===== src/rtl/ram_sweep_sp.sv =====
// Single-port RAM with registered read, valid strobe, and a hardware init sweep
// that runs after reset or a clear pulse. Optional parity: define RAM_SWEEP_PARITY_EN.
module ram_sweep_sp #(
  parameter int                  WORDSIZE   = 8,
  parameter int                  ADDR_SIZE  = 4,
  parameter logic [WORDSIZE-1:0] INIT_VALUE = '0
) (
  input  logic                 clk,
  input  logic                 rst_n,
  input  logic                 req,
  input  logic                 write_en,
  input  logic [ADDR_SIZE-1:0] addr,
  input  logic [WORDSIZE-1:0]  data_in,
  input  logic                 clear,
`ifdef RAM_SWEEP_PARITY_EN
  input  logic                 parity_inject,
  output logic                 parity_err,
`endif
  output logic                 ready,
  output logic                 rd_valid,
  output logic [WORDSIZE-1:0]  data_out
);
  localparam int DEPTH = 1 << ADDR_SIZE;
`ifdef RAM_SWEEP_PARITY_EN
  localparam int MW = WORDSIZE + 1;
`else
  localparam int MW = WORDSIZE;
`endif

  typedef enum logic {INIT, IDLE} state_t;

  state_t               state;
  logic [ADDR_SIZE-1:0] cnt;
  logic [MW-1:0]        mem [DEPTH];

  logic                 acc, wr_acc, rd_acc, wr_en;
  logic [ADDR_SIZE-1:0] wr_addr;
  logic [WORDSIZE-1:0]  wr_data;
  logic [MW-1:0]        wr_word;
  logic [MW-1:0]        rd_word;

  // clear wins over req: the cycle clear is seen accepts nothing
  assign ready  = (state == IDLE) && !clear;
  assign acc    = req && ready;
  assign wr_acc = acc && write_en;
  assign rd_acc = acc && !write_en;

  always_comb begin
    wr_en   = (state == INIT) || wr_acc;
    wr_addr = (state == INIT) ? cnt : addr;
    wr_data = (state == INIT) ? INIT_VALUE : data_in;
`ifdef RAM_SWEEP_PARITY_EN
    wr_word = {(^wr_data) ^ (wr_acc & parity_inject), wr_data};
`else
    wr_word = wr_data;
`endif
  end

  assign rd_word = mem[addr];

  // Array has no reset; the sweep is what gives it defined contents
  always_ff @(posedge clk) begin
    if (wr_en) mem[wr_addr] <= wr_word;
  end

  always_ff @(posedge clk or negedge rst_n) begin
    if (!rst_n) begin
      state    <= INIT;
      cnt      <= '0;
      rd_valid <= 1'b0;
      data_out <= '0;
`ifdef RAM_SWEEP_PARITY_EN
      parity_err <= 1'b0;
`endif
    end else begin
      rd_valid <= rd_acc;
`ifdef RAM_SWEEP_PARITY_EN
      parity_err <= rd_acc ? (^rd_word) : 1'b0;
`endif
      if (rd_acc) data_out <= rd_word[WORDSIZE-1:0];
      case (state)
        INIT: begin
          cnt <= cnt + 1'b1;
          if (&cnt) state <= IDLE;
        end
        IDLE: begin
          if (clear) begin
            state <= INIT;
            cnt   <= '0;
          end
        end
        default: state <= INIT;
      endcase
    end
  end
endmodule


===== config.mk =====
export PLATFORM = ihp-sg13g2
export DESIGN_NAME = ram_sweep_sp
export DESIGN_NICKNAME = d
export VERILOG_FILES = /design/src/rtl/ram_sweep_sp.sv
export SDC_FILE = /design/constraint.sdc
export NUM_CORES = 1
export LEC_CHECK = 0
export BUFFER_PORTS_ARGS = -buffer_cell sg13g2_buf_4
export CORE_UTILIZATION = 55
export DETAILED_ROUTE_END_ITERATION = 10
export PLACE_DENSITY_LB_ADDON = 0.08
export SYNTH_ARGS = -nofsm -noshare
export SYNTH_HDL_FRONTEND = slang
export SYNTH_SLANG_ARGS = --single-unit

===== constraint.sdc =====
create_clock -name clk -period 1.1 [get_ports clk]
set_input_delay 0.165 -clock clk [delete_from_list [all_inputs] [get_ports clk]]
set_output_delay 0.165 -clock clk [all_outputs]
set_load 0.02 [all_outputs]

* Yosys cells after proc, flatten, opt, wreduce, memory -nomap -nowiden
Memory sizes are Yosys's and may differ from the RTL's. A register that Yosys moved wholly into a read port is not among the register bits. Index checks and enable logic that the tools add are counted. Widths: inputs -> output; s select.
Storage, ports and cells: register bits after elaboration 6, RAM bits 128, bits of input ports 17, output and inout bits 10, logic and storage cells 25, memories 1
Cells by class: $add $sub $neg 1, equality and inequality tests 1, muxes and demuxes 9, bitwise gates (word level) 1, reductions and logical operators 9
Memories:
- mem | words 16, width 8, read ports 1, clocked after Yosys merged registers in 1, wr ports 1, line 34 | logic [MW-1:0] mem [DEPTH];
Operators with widths (number):
- $mux 4 | 2
- $mux 8 | 1
- $pmux 4 s2 | 1
- $add 4x1->4 const B | 1
- $logic_and 1x1->1 | 4
- $mux 1 | 4
- $reduce_and 4->1 | 1
- $logic_not 1->1 | 3
- $ne 2x2->1 const B | 1
- $pmux 1 s2 | 1
- $logic_or 1x1->1 | 1
- $not 1->1 | 1

* Logic depth before layout (Yosys ltp)
Gate-level depths: netlist of run 1.
depth in word-level cells 7, depth in mapped cells 9, gate-level depth less buffers 5

* Worst setup path before layout of run 1
OpenSTA, ideal clock, no wires.
kind flip-flop to flip-flop, start register state, end register data_out[5], read port of mem, setup time 0.121 ns, data arrival time 0.952 ns, required time 0.979 ns, path slack 0.027 ns, cell stages (with the launch flop) 9, buffers on the path 3, clock period less this slack 1.073 ns, cells stage by stage dfrbpq_1 -> buf_16 -> nand3b_1 -> buf_4 -> nand2b_2 -> buf_8 -> nor2_2 -> nand4_1 -> nand3_1
On the way: longest elaborated chain between the ends 3
RTL lines:
- from (decl) | line 32 | state_t state;
- from (signal assigned) | line 68 | state <= INIT;
- from (signal assigned) | line 84 | if (&cnt) state <= IDLE;
- from (signal assigned) | line 88 | state <= INIT;
- $logic_and 1x1->1 | line 43 | assign ready = (state == IDLE) && !clear;
- $logic_and 1x1->1 | line 44 | assign acc = req && ready;
- $logic_and 1x1->1 | line 46 | assign rd_acc = acc && !write_en;
- to (decl) | line 21 | output logic [WORDSIZE-1:0] data_out
Every way passes these cells. A chain may end at the register's enable or synchronous reset.

* Worst setup path in the final report of run 1
start register state, end memory mem[11][7] (netlist name)
On the way: longest elaborated chain between the ends 6, elaborated cells between the ends (all ways) 9, those cells by class 4 x mux; 1 x bitwise; 4 x reduce/logical
RTL lines:
- $logic_and 1x1->1 | line 43
- $logic_and 1x1->1 | line 44
- $logic_and 1x1->1 | line 45 | assign wr_acc = acc && write_en;
- $logic_or 1x1->1 | line 49 | wr_en = (state == INIT) || wr_acc;
- $mux 1 | line 63 | if (wr_en) mem[wr_addr] <= wr_word;
- $mux 1 (implied by the code) | line 63
- to (decl) | line 34
Parallel ways exist; a longest one is shown, timed or not.

==> summary.md, run 1 <==
| Metric | Value |
|---|---|
| Status | finished with violations |
| Failing checks | max-fanout violations, negative setup slack |
| Max-cap violations | 0 |
| Gr usage total | 0.105 |
| GP Congestion | 0.483 |
| DP Cell Count | 804 |
| Max-slew headroom | 0.852 |
| Site Rows | 38 |
| Crit end category | flop |
| Total gr overflow | 0 |
| FF-to-FF path depth | 8 |
| Max clock buf depth | 3 |
| N_diodes | 0 |
| CTS tree | built |
| Synth top area share | 0.572 |
| First-pass GRT wire length | 39.6 mm |
| Skew final | 0.00478 ns |
| Main synth FF type | dfrbpq_1 |
| Largest net degree at the start of global routing | 17 |
| CTS Buf Count | 49 |
| Combinational Power Share | 0.152 |
| Metal3 wire len | 11.4 mm |
| DRT Metal2 WL | 13.4 mm |
| Crit path kind | reg2reg |
| Number of global-route vias before repair | 5592 |
| Sequential share of power | 0.458 |
| Final WS setup | -0.109 ns |
| Worst hold path stage count | 3 |
| Vias | 5300 |
| Top cell type by total area after synthesis | dfrbpq_1 |
| Maximum clock rate | 827 MHz |
| Finished Core Util | 0.780 |
| Area grow syn2layout | 36.6% |
| LEAKAGE | 447 nW |
| Final std cells w/o fill | 880 |
| Worst vdd ir | 10900 µV |
| Clock Latency Late Sink | 0.37 ns |
| Mapped Cells | 610 |
| Final ANT Viol Nets | 0 |
| Initial DRC count | 354 |
| Yosys warns | 1 |
| Initial antenna violation count | 0 |
| Crit share post-route | 1.10 |
| Core Footprint | 21300 µm² |
| Worst endpoint required time | 1.33 ns |
| Switch Pwr | 3.35 mW |
| Highest Signal Layer | Metal4 |
| PortBufs | 26 |
| DIE WIDTH | 184 µm |
| Pwr/cell area | 963 nW/µm² |
| Worst Max-Slew Pin Slew | 0.371 ns |
| Vias/cell | 6.02 |
| Crit Path Max Fanout | 8 |
| Tightest Hold Check Type | in2reg |
| # Taps | 0 |
| DRT Pass-1 Iters | 4 |
| H-Tree Depth | 5 |
| Synth area leaders | dfrbpq_1, o21ai_1, mux4_1 |
| DRC errors left | 0 |
| Sequential fraction of the synthesis area | 0.572 |
| DR WL Metal4 | 882 µm |
| Die area | 33800 µm² |
| Final Cell Area | 16600 µm² |
| Cell Area, Synth | 12200 µm² |
| Synth cell types | 33 |
| Internal | 12.7 mW |
| Clock power frac | 0.389 |
| Fin crit period | 1.21 ns |
| DR WL/cell | 29.2 µm |
| Number of synthesized register bits | 142 |
| NumNets Final | 885 |
| DP Wirelength | 18.2 mm |
| Pins over their fanout limit | 1 |
| Syn Area/Cell | 19.9 µm² |
| Endpoints failing setup | 106 |
| Hold slack | 0.0184 ns |
| Initial Util | 0.571 |
| Root Buffer | buf_8 |
| Sw Share | 0.209 |
| CP Data Arrival Time | 1.44 ns |
| Die Y | 184 µm |
| RSZ-0062 raised after global routing | true |
| Layout cell share with drive strength beyond 1 | 0.316 |
| Final Max Tran Viols | 0 |
| I/O pin cnt | 27 |
| CTS sink count | 142 |
| Startpoint Class | flop |
| Area of placed instances | 14400 µm² |
| Final Hold Fails | 0 |
| Clock-pin slew on the worst setup and hold paths | 0.03 ns |
| Final WL | 25.7 mm |
-- critical path, stage by stage (launching register included) --
cell and delay, ns:
dfrbpq_2 0.21, buf_1 0.12, nand3b_1 0.14, o21ai_1 0.09, buf_4 0.18, buf_1 0.09
nand2_2 0.05, buf_8 0.09, o21ai_1 0.10
-- final cells by class --
type,count,area (µm²)
clock inverters,14,76.2
fillers,770,4680
multi-input cells,409,4930
repair buffers,130,2180
clock buffers,49,1500
flip-flops and latches,142,6960
tie cells,128,929
inverters,8,50.8
-- placed cells by master, fill, tap and decap left out --
master,instances
o21ai_1,150
dfrbpq_1,141
tiehi,128
nand2_2,111
buf_8,80
nand2_1,52
buf_4,45
mux4_1,30
buf_1,24
inv_1,20
buf_16,19
a22oi_1,15
buf_2,10
mux2_1,9
nand3b_1,7
nand3_1,5
nor4_2,4
nor3_1,3
nor2_1,3
and2_1,3
nor3_2,3
nand2b_1,2
a21o_1,2
a21oi_1,2
xor2_1,2
nor2b_2,1
inv_4,1
nand2b_2,1
xnor2_1,1
nor2_2,1
inv_2,1
or3_1,1
nand4_1,1
dlygate4sd3_1,1
dfrbpq_2,1
-- power by group through the flow --
stage	Clock, mW	Sequential (mW)	Combinational, mW
3_5_place_dp	0	7.38	2.11
4_1_cts	6.24	7.33	2.28
3_3_place_gp	0	7.38	2.07
2_1_floorplan	0	7.33	1.30
5_1_grt	6.53	7.35	2.60
6_report	6.23	7.33	2.44
-- routing by layer --
metal,vias up,GRT usage
Metal1,2688,-
Metal2,2483,0.253
Metal3,129,0.172
Metal4,0,0.00266
Metal5,-,0
-- state kept, by name (all words and copies together), names as in the netlist --
| signal | flops |
|---|---|
| state | 1 |
| data_out | 8 |
| mem | 128 |
| cnt | 4 |
| rd_valid | 1 |
-- per-stage QoR --
step / TNS (ns) / power, mW / worst slack [ns]
2_1_floorplan: 0 / 8.62 / 0.0269
3_3_place_gp: -1.68 / 9.45 / -0.0504
3_5_place_dp: -6.23 / 9.49 / -0.105
4_1_cts: -2.16 / 15.9 / -0.0692
5_1_grt: -12.27 / 16.5 / -0.141
6_report: -4.20 / 16.0 / -0.109
-- timing repair --
action	CTS	global route
setup buffers	8	4
setup endpoints to repair	136	137
hold buffers	1	0
pin swaps	46	57
endpoints found under the hold margin	6	0
resized for setup	63	50
-- path summary, 6_finish.rpt --
path	startpoint	end	slack (ns)
worst max-delay path	state$_DFF_PN0_	mem[11][7]$_DFFE_PP_	-0.11
worst min-delay path	data_in[3]	mem[10][3]$_DFFE_PP_	0.02
worst max register to register	state$_DFF_PN0_	mem[11][7]$_DFFE_PP_	-0.11
worst min register to register	mem[10][6]$_DFFE_PP_	mem[10][6]$_DFFE_PP_	0.28
max in group asynchronous	rst_n	data_out[1]$_DFFE_PN0P_	0.50
min in group asynchronous	rst_n	state$_DFF_PN0_	0.38
-- cell usage after synthesis (2+ instances only) --
cell type	instances
buf_4	7
buf_8	5
nor3_2	2
mux4_1	30
nand2b_1	2
nand3b_1	7
dfrbpq_1	142
buf_1	11
nand2_2	16
a21oi_1	2
inv_1	6
mux2_1	9
nor4_2	4
nor2_1	3
a22oi_1	15
xor2_1	2
nor3_1	4
nand2_1	147
a21o_1	2
o21ai_1	150
and2_1	3
buf_2	26
nand3_1	5
-- kinds of logic (layout without fill, tap and decap cells) --
kind of cell | Yosys count | in the layout | synth area share
AO/OA/AOI/OAI | 169 | 169 | 0.129
XOR/XNOR | 3 | 3 | 0.00358
buffers and inverters | 58 | 201 | 0.0519
flip-flops | 142 | 142 | 0.572
multiplexers | 39 | 39 | 0.107
other | 1 | 128 | 0.000596
AND/OR/NAND/NOR | 198 | 198 | 0.136
No activity file was read; power rests on OpenSTA's default activity.
==> inputs of run 2 (changes only) <==
Settings changed: ABC_AREA from default to 1.
==> run 2 against run 1 <==
- the flow still finishes with violations (max-fanout violations, negative setup slack)
- worst hold slack improved by 0.081 ns
- register-to-register slack worse by 0.098 ns
- combinational power increased by 140%
- via count rose by 25%
- flip-flop and latch count is the same
- routed wire length is 9.5% higher
==> summary.md, run 2 <==
| Metric | Value |
|---|---|
| Status | finished with violations |
| Failing checks | max-fanout violations, negative setup slack |
| Largest Register | mem |
| Largest family of logic cells by synthesized area | simple AND/OR/NAND/NOR gates |
| Main synth FF type | dfrbpq_1 |
| Gr usage total | 0.107 (+0.00206) |
| Initial antenna violation count | 0 (unchanged) |
| Synth area leaders | dfrbpq_1, nand2_1, o21ai_1 |
| PortBufs | 26 (unchanged) |
| DR WL/cell | 23.9 µm (-18%) |
| Crit share post-route | 1.19 (+0.0894) |
| I/O pin cnt | 27 (unchanged) |
| Maximum clock rate | 765 MHz (-7.5%) |
| Core Footprint | 23400 µm² (+9.7%) |
| Fin crit period | 1.31 ns (+0.0983 ns) |
| Final Max Tran Viols | 0 (unchanged) |
| Commonest non-fill, non-tap cells in the layout | nand2_1, dfrbpq_1, o21ai_1 |
| Die Y | 190 µm (+3.5%) |
| Sequential fraction of the synthesis area | 0.525 (-0.0464) |
| Crit Path Max Fanout | 8 (unchanged) |
| # Taps | 0 (unchanged) |
| Most common cell after layout, fill and taps aside | nand2_1 |
| Vias/cell | 5.61 (-6.8%) |
| Vias | 6617 (+25%) |
| NumNets Final | 1184 (+34%) |
| Root Buffer | buf_8 |
| Number of global-route vias before repair | 6595 (+18%) |
| Max-slew headroom | 0.912 (+0.0596) |
| Layout cell share with drive strength beyond 1 | 0.189 (-0.127) |
| Cell Area, Synth | 13200 µm² (+8.8%) |
| Mapped Cells | 866 (+42%) |
| Yosys warns | 1 (unchanged) |
| Compound-Gate Fraction of Synth Area | 0.104 (-0.0244) |
| Synth cell types | 23 (-30%) |
| Most instantiated library cell after synthesis | nand2_1 |
| Largest net degree at the start of global routing | 17 (unchanged) |
| CP Data Arrival Time | 1.53 ns (+0.09 ns) |
| Max FFs per register | 128 (unchanged) |
| GRT Metal3 Usage | 0.167 (-0.00490) |
| LEAKAGE | 494 nW (+10%) |
| Grt peak-use layer | Metal2 |
| Setup TNS | -19.61 ns (-15.41 ns) |
| DRT Pass-1 Iters | 4 (unchanged) |
| Area grow syn2layout | 33.1% |
| CTS sink count | 142 (unchanged) |
| DRC errors left | 0 (unchanged) |
| Worst vdd ir | 33300 µV (+200%) |
| H-Tree Depth | 5 (unchanged) |
| DIE WIDTH | 190 µm (+3.5%) |
| Clock-pin slew on the worst setup and hold paths | 0.03 ns (about the same) |
| GR Layer Usage Metal2 | 0.269 (+0.0165) |
| Top cells by count, synth | nand2_1, dfrbpq_1, o21ai_1 |
| Syn Area/Cell | 15.3 µm² (-23%) |
| Initial Util | 0.567 (-0.00450) |
| Die area | 36200 µm² (+7.1%) |
| Worst Max-Slew Pin Slew | 0.222 ns (-0.150 ns) |
| Pwr/cell area | 1270 nW/µm² (+32%) |
| Final Hold Fails | 0 (unchanged) |
| Crit path kind | reg2reg |
| XOR/XNOR Fraction of Synth Area | 0 (-0.00358) |
| Final WL | 28.1 mm (+9.5%) |
| Crit end category | flop |
| Worst endpoint required time | 1.32 ns (about the same) |
| DP Wirelength | 20.8 mm (+14%) |
| Synth top area share | 0.525 (-0.0464) |
| Startpoint Class | flop |
| DRT Metal2 WL | 14.5 mm (+8.5%) |
| Final ANT Viol Nets | 0 (unchanged) |
| Skew final | 0.0231 ns (+0.0184 ns) |
| CTS tree | built |
| First-pass GRT wire length | 44.0 mm (+11%) |
| DR WL Metal4 | 1.30 mm (+48%) |
| Max-cap violations | 0 (unchanged) |
| Clock Latency Late Sink | 0.38 ns (about the same) |
| Tightest Hold Check Type | in2reg |
| Top cell type by total area after synthesis | dfrbpq_1 |
| Metal3 wire len | 12.3 mm (+7.8%) |
| Post-synthesis simple-gate area fraction | 0.261 (+0.125) |
| CTS Buf Count | 49 (unchanged) |
| Max clock buf depth | 3 (unchanged) |
| N_diodes | 0 (unchanged) |
| Site Rows | 40 (+5.3%) |
| Pins over their fanout limit | 1 (unchanged) |
| Largest registers | mem (128), data_out (8), cnt (4) |
| RSZ-0062 raised after global routing | true |
| Finished Core Util | 0.754 (-0.0261) |
| Number of synthesized register bits | 142 (unchanged) |
| Metal4 usage | 0.00210 (-0.000556) |
| Mux contribution to synthesized area | 0 (-0.107) |
| Total gr overflow | 0 (unchanged) |
| Endpoints failing setup | 129 (+22%) |
| GP Congestion | 0.505 (+4.5%) |
| Final WS setup | -0.207 ns (-0.0983 ns) |
| Initial DRC count | 546 (+54%) |
==> run 2: cell count changes after synthesis, sizes merged, moves of 7 or more <==
| cell | before | now |
|---|---|---|
| mux4 | 30 | 0 |
| nand2 | 163 | 256 |
| nand3b | 7 | 0 |
| nor2 | 4 | 17 |
| inv | 8 | 70 |
| o21ai | 150 | 134 |
| nand2b | 3 | 37 |
| a21oi | 2 | 15 |
| nand3 | 5 | 99 |
| a22oi | 15 | 0 |
| buf | 50 | 71 |
| nand4 | 1 | 16 |
| mux2 | 9 | 0 |
==> run 2: worst paths after layout <==
path,start,to,slack (ns),cells after the start
max,state$_DFF_PN0_,mem[3][6]$_DFFE_PP_,-0.21,9
min,clear,cnt[1]$_DFFE_PN0P_,0.1,4
max reg2reg,state$_DFF_PN0_,mem[3][6]$_DFFE_PP_,-0.21,9
min reg2reg,mem[14][4]$_DFFE_PP_,mem[14][4]$_DFFE_PP_,0.28,2
max in group asynchronous,rst_n,rd_valid$_DFF_PN0_,0.52,3
min in group asynchronous,rst_n,cnt[2]$_DFFE_PN0P_,0.37,2
==> run 2: kinds of logic (layout without fill, tap and decap cells) <==
family	after synthesis	in the layout
other	1	128
buffers and inverters	141	327
DFF	142	142
and+or+nand+nor	431	431
AOI/OAI and AO/OA	151	151
==> run 2: where the power goes <==
part | switching [mW] | internal (mW) | total, mW
sequential | 0.675 | 9.51 | 10.2
clock | 1.92 | 4.35 | 6.27
combinational | 3.05 | 2.87 | 5.92
total | 5.65 | 16.7 | 22.4
==> run 2: cell type report <==
type	count	area [µm²]
flip-flops and latches	142	6960
repair buffers	194	2820
multi-input cells	582	4930
tie cells	128	929
clock inverters	14	76.2
fillers	1028	5740
inverters	70	412
clock buffers	49	1500
==> run 2: per-layer routing <==
layer / vias to the layer above / share of wire
Metal5: - / 0.000071
Metal1: 3395 / -
Metal4: 2 / 0.046
Metal2: 3021 / 0.52
Metal3: 199 / 0.44
==> run 2: metrics by stage <==
step / area [µm²] / cells / setup slack [ns] / hold slack, ns / total power, mW
3_3_place_gp: 15500 / 1106 / -0.139 / 0.275 / 15.1
5_1_grt: 17600 / 1179 / -0.344 / 0.0731 / 23.4
4_1_cts: 17300 / 1179 / -0.198 / 0.0637 / 21.9
2_1_floorplan: 14200 / 993 / -0.167 / 0.262 / 13.6
3_5_place_dp: 15500 / 1106 / -0.190 / 0.278 / 15.4
6_report: 17600 / 1179 / -0.207 / 0.0999 / 22.4
==> run 2: critical path, stage by stage (launching register included) <==
cell	delay [ns]
dfrbpq_2	0.24
inv_8	0.04
nor2_2	0.08
nand2_2	0.06
o21ai_1	0.14
buf_2	0.15
nand4_1	0.10
buf_4	0.13
buf_8	0.09
o21ai_1	0.11
==> run 2: what timing repair did <==
item,CTS,global route
hold buffers,2,2
resized for setup,21,42
endpoints found under the setup margin,129,138
endpoints found under the hold margin,7,2
pin swaps,9,21
setup buffers,8,3
==> inputs of run 3 (changes only) <==
Settings changed: SKIP_CTS_REPAIR_TIMING from default to 1, TNS_END_PERCENT from default to 20.
==> run 3 against run 2 <==
- the run still ends with max-fanout violations, negative setup slack unresolved
- clock power shrank 1%
- sequential power hardly changed
- critical path depth up 2
- largest power group unchanged
- sequential share of layout area increased by 1.1 points
==> summary.md, run 3 (synthesis gave the netlist of run 2 again) <==
| Metric | Value |
|---|---|
| H-Tree Depth | 5 (unchanged) |
| Initial DRC count | 443 (-19%) |
| Total gr overflow | 0 (unchanged) |
| Final WL | 27.9 mm (-1.0%) |
| Sw Share | 0.254 (+0.00158) |
| Setup TNS | -25.55 ns (-5.93 ns) |
| Endpoints failing setup | 129 (unchanged) |
| Register area | 6960 µm² (unchanged) |
| Worst R2R End | mem[0][6]$_DFFE_PP_ |
| Crit Path Max Fanout | 8 (unchanged) |
| Max-cap violations | 0 (unchanged) |
| Initial antenna violation count | 0 (unchanged) |
| Tightest Hold Check Type | in2reg |
| Final ANT Viol Nets | 0 (unchanged) |
| I/O pin cnt | 27 (unchanged) |
| Combinational Power Share | 0.251 (-0.014) |
| Largest registers | mem (128), data_out (8), cnt (4) |
| Largest net degree at the start of global routing | 17 (unchanged) |
| Layout cell share with drive strength beyond 1 | 0.168 (-0.0209) |
| DP Wirelength | 20.9 mm (+0.64%) |
| Status | finished with violations |
| First-pass GRT wire length | 43.0 mm (-2.2%) |
| Skew final | 0.0257 ns (+0.00258 ns) |
| Worst-case hold path end point | rd_valid$_DFF_PN0_ |
| Min-Delay Startpoint | req |
| Worst reg2reg startpoint | state$_DFF_PN0_ |
| # Taps | 0 (unchanged) |
| Pwr/cell area | 1270 nW/µm² (+0.37%) |
| Failing checks | max-fanout violations, negative setup slack |
| DIE WIDTH | 190 µm (unchanged) |
| Worst endpoint required time | 1.34 ns (+0.02 ns) |
| LEAKAGE | 518 nW (+5.0%) |
| Crit end category | flop |
| Die area | 36200 µm² (unchanged) |
| DRT Pass-1 Iters | 5 (+1) |
| Worst vdd ir | 22100 µV (-34%) |
| DRC errors left | 0 (unchanged) |
| GP Congestion | 0.510 (+1.0%) |
| Site Rows | 40 (unchanged) |
| Fillers | 1032 (+0.39%) |
| Maximum clock rate | 699 MHz (-8.6%) |
| Max FFs per register | 128 (unchanged) |
| Sequential share of power | 0.464 (+0.009) |
| Max-slew headroom | 0.896 (-0.0161) |
| Root Buffer | buf_8 |
| Clock power frac | 0.284 (+0.004) |
| Hold slack | 0.0275 ns (-0.0724 ns) |
| CTS Buf Count | 49 (unchanged) |
| Vias/cell | 5.59 (-0.37%) |
| Gr usage total | 0.104 (-0.00257) |
| Internal | 16.3 mW (-2.5%) |
| Reg2reg setup slack | -0.33 ns (-0.12 ns) |
| Crit share post-route | 1.30 (+0.112) |
| Multi-input gate area | 4880 µm² (-1.1%) |
| Final Max Tran Viols | 0 (unchanged) |
| Clock Latency Late Sink | 0.38 ns (about the same) |
| RSZ-0062 raised after global routing | true |
| Pins over their fanout limit | 1 (unchanged) |
| Commonest non-fill, non-tap cells in the layout | nand2_1, dfrbpq_1, o21ai_1 |
| Fin crit period | 1.43 ns (+0.123 ns) |
| Number of global-route vias before repair | 6593 (-0.030%) |
| N_diodes | 0 (unchanged) |
| Initial Util | 0.567 (unchanged) |
| Final Hold Fails | 0 (unchanged) |
| Die Y | 190 µm (unchanged) |
| CTS tree | built |
| DR WL/cell | 23.5 µm (-1.4%) |
| PortBufs | 26 (unchanged) |
| NumNets Final | 1188 (+0.34%) |
| Max clock buf depth | 3 (unchanged) |
| Crit path kind | reg2reg |
| Largest Register | mem |
| Final WS setup | -0.330 ns (-0.123 ns) |
| Clock-pin slew on the worst setup and hold paths | 0.03 ns (about the same) |
| Area grow syn2layout | 29.6% |
| FF-to-FF path depth | 11 (+2) |
| Worst hold path stage count | 4 (unchanged) |
| Most common cell after layout, fill and taps aside | nand2_1 |
| CP Data Arrival Time | 1.67 ns (+0.14 ns) |
| Vias | 6615 (-0.030%) |
| CTS sink count | 142 (unchanged) |
| Startpoint Class | flop |
| Core Footprint | 23400 µm² (unchanged) |
| Worst Max-Slew Pin Slew | 0.262 ns (+0.0403 ns) |
| Switch Pwr | 5.56 mW (-1.7%) |
-- run 3: cell types whose count changed in the layout (fill, tap and decap cells not counted), moves of 13 or more --
cell,previous run,this run
nand2_2,22,9
nand2_1,234,247
buf_2,24,41
buf_1,54,67
buf_8,83,60
-- run 3: how the worst max path moves through the flow --
stage	start	endpoint	slack, ns	cells past startpoint
global route	state$_DFF_PN0_	mem[0][5]$_DFFE_PP_	-0.43	11
CTS	state$_DFF_PN0_	mem[0][2]$_DFFE_PP_	-0.28	9
floorplan	state$_DFF_PN0_	mem[1][7]$_DFFE_PP_	-0.17	11
finish	state$_DFF_PN0_	mem[0][6]$_DFFE_PP_	-0.33	11
global placement	state$_DFF_PN0_	mem[0][2]$_DFFE_PP_	-0.22	9
detailed placement	state$_DFF_PN0_	mem[0][1]$_DFFE_PP_	-0.28	7
-- run 3: area by class of cell --
type	instances	share of cell area
clock buffer	49	0.0876
clock inverter	14	0.00444
inverter	70	0.0236
multi-input combinational	582	0.284
sequential	142	0.405
tie	128	0.0541
timing repair buffer	198	0.141
-- run 3: layer usage --
| layer | track usage | wire length [µm] | up-vias |
|---|---|---|---|
| Metal5 | 0 | 18 | - |
| Metal4 | 0.0119 | 1780 | 4 |
| Metal3 | 0.161 | 12000 | 230 |
| Metal2 | 0.255 | 14100 | 2982 |
| Metal1 | - | - | 3399 |
-- run 3: worst max-delay path, cell delays in order, from the launching register on --
cell and delay [ns]:
dfrbpq_2 0.25, inv_8 0.04, nor2_2 0.07, nand2_2 0.05
o21ai_1 0.10, buf_4 0.14, buf_1 0.09, buf_8 0.08
nand4_1 0.14, buf_4 0.14, buf_4 0.10, o21ai_1 0.09
-- run 3: stage by stage --
step                utilization  setup slack (ns)  instances  area, µm²  power, mW
floorplan                     -            -0.167        993      14200       13.5
global placement          0.653            -0.215       1104      15300       15.0
detailed placement        0.653            -0.285       1104      15300       15.2
CTS                       0.721            -0.280       1167      16900       21.5
global route              0.734            -0.430       1183      17200       22.8
finish                    0.734            -0.330       1183      17200       21.9
-- run 3: power groups by stage --
stage / registers (mW) / logic [mW] / clock network, mW
floorplan: 10.0 / 3.52 / 0
global placement: 10.1 / 4.82 / 0
global route: 10.3 / 6.01 / 6.56
CTS: 10.2 / 5.04 / 6.26
finish: 10.2 / 5.50 / 6.21
detailed placement: 10.2 / 4.99 / 0
